## config.mk

```make
export PLATFORM = ihp-sg13g2
export DESIGN_NAME = fetch_stage
export DESIGN_NICKNAME = d
export VERILOG_FILES = /design/src/rtl/fetch_stage.sv
export SDC_FILE = /design/constraint.sdc
export NUM_CORES = 1
export LEC_CHECK = 0
export ABC_CLOCK_PERIOD_IN_PS = 1800
export BUFFER_PORTS_ARGS = -buffer_cell sg13g2_buf_2
export CAP_MARGIN = 30
export CORE_MARGIN = 22
export CORE_UTILIZATION = 39
export DETAILED_ROUTE_END_ITERATION = 8
export GPL_TIMING_DRIVEN = 1
export PLACE_DENSITY = 0.82
export SLEW_MARGIN = 20
export SYNTH_ARGS = -nofsm -noshare
export SYNTH_HDL_FRONTEND = slang
export SYNTH_SLANG_ARGS = --single-unit
```

## constraint.sdc

```tcl
create_clock -name clk -period 1.8 [get_ports clk]
set_clock_uncertainty 0.1 [all_clocks]
set_input_delay 0.36 -clock clk [delete_from_list [all_inputs] [get_ports clk]]
set_output_delay 0.36 -clock clk [all_outputs]
set_load 0.01 [all_outputs]
```

## src/rtl/fetch_stage.sv

```systemverilog
// Instruction-fetch stage: owns the PC, addresses instruction memory and
// registers the returned word into IF/ID with redirect, stall and flush.
module fetch_stage #(
    parameter int PCSize               = 32,
    parameter int InstructionSize      = 32,
    parameter int AmountOfInstructions = 128,
    parameter logic [PCSize-1:0]          ResetPC = '0,
    parameter logic [InstructionSize-1:0] NopWord = '0
) (
    input  logic                       clk,
    input  logic                       rst,
    input  logic                       stall,
    input  logic                       flush,
    input  logic                       branch_taken,
    input  logic [PCSize-1:0]          branch_target,
    output logic [PCSize-1:0]          pc_out,
    input  logic [InstructionSize-1:0] instr_in,
    output logic [InstructionSize-1:0] if_id_instr,
    output logic [PCSize-1:0]          if_id_pc_plus4,
    output logic                       if_id_valid,
    output logic                       fault,
    output logic [15:0]                fetch_count
);

    localparam logic [PCSize-1:0] MemBytes = PCSize'(AmountOfInstructions);
    localparam logic [PCSize-1:0] LastPC   = PCSize'(AmountOfInstructions - 4);

    logic [PCSize-1:0] pc;
    logic [PCSize-1:0] pc_plus4;
    logic [PCSize-1:0] seq;
    logic [PCSize-1:0] tgt_align;
    logic [PCSize-1:0] tgt_pc;
    logic [PCSize-1:0] pc_nxt;
    logic              bad;

    assign pc_out    = pc;
    assign pc_plus4  = pc + PCSize'(4);
    assign seq       = (pc_plus4 >= MemBytes) ? '0 : pc_plus4;
    assign tgt_align = {branch_target[PCSize-1:2], 2'b00};
    assign bad       = (branch_target[1:0] != 2'b00) ||
                       (branch_target > LastPC);
    // Good targets are already aligned and in range, so the fold is a no-op.
    assign tgt_pc    = tgt_align % MemBytes;

    always_comb begin
        pc_nxt = pc;
        priority case (1'b1)
            branch_taken: pc_nxt = tgt_pc;
            !stall:       pc_nxt = seq;
            default:      pc_nxt = pc;
        endcase
    end

    always_ff @(posedge clk or posedge rst) begin
        if (rst) begin
            pc             <= ResetPC;
            if_id_instr    <= NopWord;
            if_id_pc_plus4 <= '0;
            if_id_valid    <= 1'b0;
            fault          <= 1'b0;
            fetch_count    <= '0;
        end else begin
            pc <= pc_nxt;
            if (branch_taken && bad)
                fault <= 1'b1;
            priority case (1'b1)
                flush: begin
                    if_id_instr <= NopWord;
                    if_id_valid <= 1'b0;
                end
                stall: begin
                    if_id_instr <= if_id_instr;
                    if_id_valid <= if_id_valid;
                end
                default: begin
                    if_id_instr    <= instr_in;
                    if_id_pc_plus4 <= pc_plus4;
                    if_id_valid    <= 1'b1;
                    fetch_count    <= fetch_count + 16'd1;
                end
            endcase
        end
    end

endmodule

```

==> results.ini <==
[global_route]
grt_max_degree=17
antenna_found_initial=0
grt_pass1_wl_um=20000
grt_overflow=0
globalRouteTotalUtil_pct=7.07
grt_pass1_vias=2768

[floorplan]
core_um2=13800
io_pins=183
nWellTaps=0
num_rows=31
dieWidth_um=162
die_area_um2=26200
fp.dieH_um=162
start_util_pct=39.4

[drt]
vias=2509
wl_metal2_um=7250
initialDrtViolationCount=89
drcViolationCount=0
dr.max_layer_used=Metal4
ant_nets=0
wl_metal3_um=6190
drt_first_pass_iters=4
wl_per_cell_um=27.7
avgViaCountPerCell=5.14
metal4WireLength_um=90
wl_um=13500

[layout]
final_layout_size_suffix_gt1_share_pct=32.8
fin_util_pct=52.0
antennaDiodeCount=0
stdcell_area_um2=7160
instances_no_fill=488
nFillCells=776
area_growth_pct=32.0
nets=559

[critical_path]
cpMaxStageDelayCell=nand4_1
criticalPathCategory=reg -> reg
timing.rr.end=fetch_count[12]$_DFFE_PP0P_
reg2reg_slack_ns=0.53
worstSetupEndpointType=register
path_max_fanout=5
path_cells=and4_1 > nand4_1 > nor3_1 > xor2_1
cp_top_family=simple AND/OR/NAND/NOR gates
r2r_cells=4
cp_num_buf_inv=0
crit_arrival_ns=1.36
reg2reg_from=fetch_count[3]$_DFFE_PP0P_
worstPathRequired_ns=1.89
start_kind=register
cpPeakStageDelay_ns=0.28

[clocking]
insertion_delay_ns=0.33
cts_made_buffers=17
ctsHoldBuffers=0
htree_levels=4
cts.sink_count=64
clock_path_buffers=2
cts_setup_buffers=0
cts_tree=built
ctsResizeCount=0
root_buffer=buf_4
clkTransAtPathRegs_ns=0.03

[sta]
worst_pin_slew_ns=0.293
rsz0062_at_grt=false
slew_viol_final=0
max_slew_margin_pct=88.3
finalSetupTns_ns=0
setup_viol=0
final-hold-violation-count=0
finalCritPeriodShare_pct=70.7
max_clock_freq_mhz=786
layout_min_cycle_time_ns=1.27
drv_fanout=1

[yosys]
synth_seq_cells=64
syn_area_per_cell_um2=16.9
synth_cell_type_count=21
ys.warnings.count=1
ys_seq_area_share_pct=57.8
syn_area_um2=5430
netlist_instances=321

[min_path]
worstHoldStart=flush
min_to=if_id_instr[19]$_DFFE_PP0P_
hold_class=in -> reg
min_delay_path_depth=2

[pwr]
vdd_drop_max_mv=3.54
pwr-share-seq_pct=60.1
switching_share_pct=18.2
clkPwrFrac_pct=29.1
internal_power_w=0.00294
combPwrFrac_pct=10.8
power_density_nw_per_um2=501
p_sw_w=0.000652
leakagePower_nw=459

[placed_design]
gp_congestion=0.633
portBuffers=139
dp.cells=471
dp_hpwl_um=11400
place_area_um2=6770

[outcome]
violations=fanout limit
outcome=finished, violations left

[run]
maxCapViolCount=0

[worst max-delay path by stage]
stage	to	slack (ns)	depth (start not counted)	startpoint
6_report	fetch_count[12]$_DFFE_PP0P_	0.53	4	fetch_count[3]$_DFFE_PP0P_
5_1_grt	fetch_count[12]$_DFFE_PP0P_	0.44	4	fetch_count[3]$_DFFE_PP0P_
4_1_cts	fetch_count[12]$_DFFE_PP0P_	0.53	4	fetch_count[3]$_DFFE_PP0P_
3_5_place_dp	fetch_count[12]$_DFFE_PP0P_	0.36	5	stall
3_3_place_gp	fetch_count[12]$_DFFE_PP0P_	0.42	5	stall
2_1_floorplan	fault$_DFFE_PP0P_	0.01	1	rst
[area by class of cell]
type                            instances  area, um^2  share of cell area (%)
Sequential cell                        64        3140                    43.8
Timing Repair Buffer                  172        1520                    21.2
Clock buffer                           17         392                    5.47
Inverter                                3        16.3                   0.228
Multi-Input combinational cell        189        1790                    24.9
Tie cell                               43         312                    4.36
[cell usage after synthesis]
| cell | count | area share, % |
|---|---|---|
| nor2_1 | 11 | 1.5 |
| nor3_1 | 3 | 0.50 |
| buf_1 | 62 | 8.3 |
| and3_1 | 1 | 0.23 |
| and4_1 | 1 | 0.27 |
| nand3_1 | 6 | 1.0 |
| nand2b_1 | 33 | 5.5 |
| nor2b_1 | 4 | 0.67 |
| nor4_1 | 6 | 1.2 |
| and2_1 | 2 | 0.33 |
| tielo | 1 | 0.13 |
| dfrbpq_1 | 64 | 58 |
| inv_1 | 3 | 0.30 |
| xor2_1 | 10 | 2.7 |
| nor2_2 | 1 | 0.20 |
| a21oi_1 | 38 | 6.4 |
| nand4_1 | 7 | 1.4 |
| nand2_1 | 43 | 5.8 |
| xnor2_1 | 15 | 4.0 |
| o21ai_1 | 8 | 1.3 |
| buf_4 | 2 | 0.54 |
[cell families after synthesis]
logic type | Yosys count | share of synthesized area (%)
xor gates and xnor gates | 25 | 6.69
buffers and inverters | 67 | 9.13
other | 1 | 0.134
and+or+nand+nor | 118 | 18.6
DFF | 64 | 57.8
AOI/OAI and AO/OA | 46 | 7.69
[stage by stage]
stage / total power [W] / hold slack, ns / worst slack, ns
finish: 0.00359 / 0.0964 / 0.528
global route: 0.00372 / 0.0758 / 0.439
CTS: 0.00361 / 0.0853 / 0.529
detailed placement: 0.00256 / 0.174 / 0.364
global placement: 0.00255 / 0.169 / 0.423
floorplan: 0.00237 / 0.183 / 0.0112
[per-layer routing]
metal,track usage [%],up-vias
Metal2,17.6,1129
Metal3,11.4,29
Metal4,0,0
Metal5,0,-
Metal1,-,1351
[power groups by stage]
stage / sequential (W) / combinational, W / clock, W
3_5_place_dp: 0.00218 / 0.000386 / 0
2_1_floorplan: 0.00219 / 0.000175 / 0
6_report: 0.00216 / 0.000388 / 0.00105
5_1_grt: 0.00217 / 0.000430 / 0.00113
4_1_cts: 0.00216 / 0.000390 / 0.00106
3_3_place_gp: 0.00217 / 0.000381 / 0
[state kept, by name, indices dropped and copies added (netlist names)]
signal and count:
if_id_pc_plus4 9, if_id_instr 32, fetch_count 16, fault 1
pc_out 5, if_id_valid 1
[cell usage in the layout, fill, tap and decap left out]
cell	synthesis	final
nor2b_1	4	4
nand2b_1	33	33
nor2_2	1	1
nand2_1	43	43
nor3_1	3	3
xor2_1	10	10
tielo	1	43
nand4_1	7	7
nor2_1	11	11
dfrbpq_1	64	64
and3_1	1	1
xnor2_1	15	15
buf_1	62	30
buf_8	0	17
and2_1	2	2
a21oi_1	38	38
nor4_1	6	6
o21ai_1	8	8
inv_1	3	3
buf_2	0	141
buf_4	2	1
and4_1	1	1
nand3_1	6	6
[worst reg2reg max path: stages (launching register included)]
cell	delay (ns)
dfrbpq_1	0.23
and4_1	0.19
nand4_1	0.28
nor3_1	0.19
xor2_1	0.15
No activity file was read; power rests on OpenSTA's default activity.
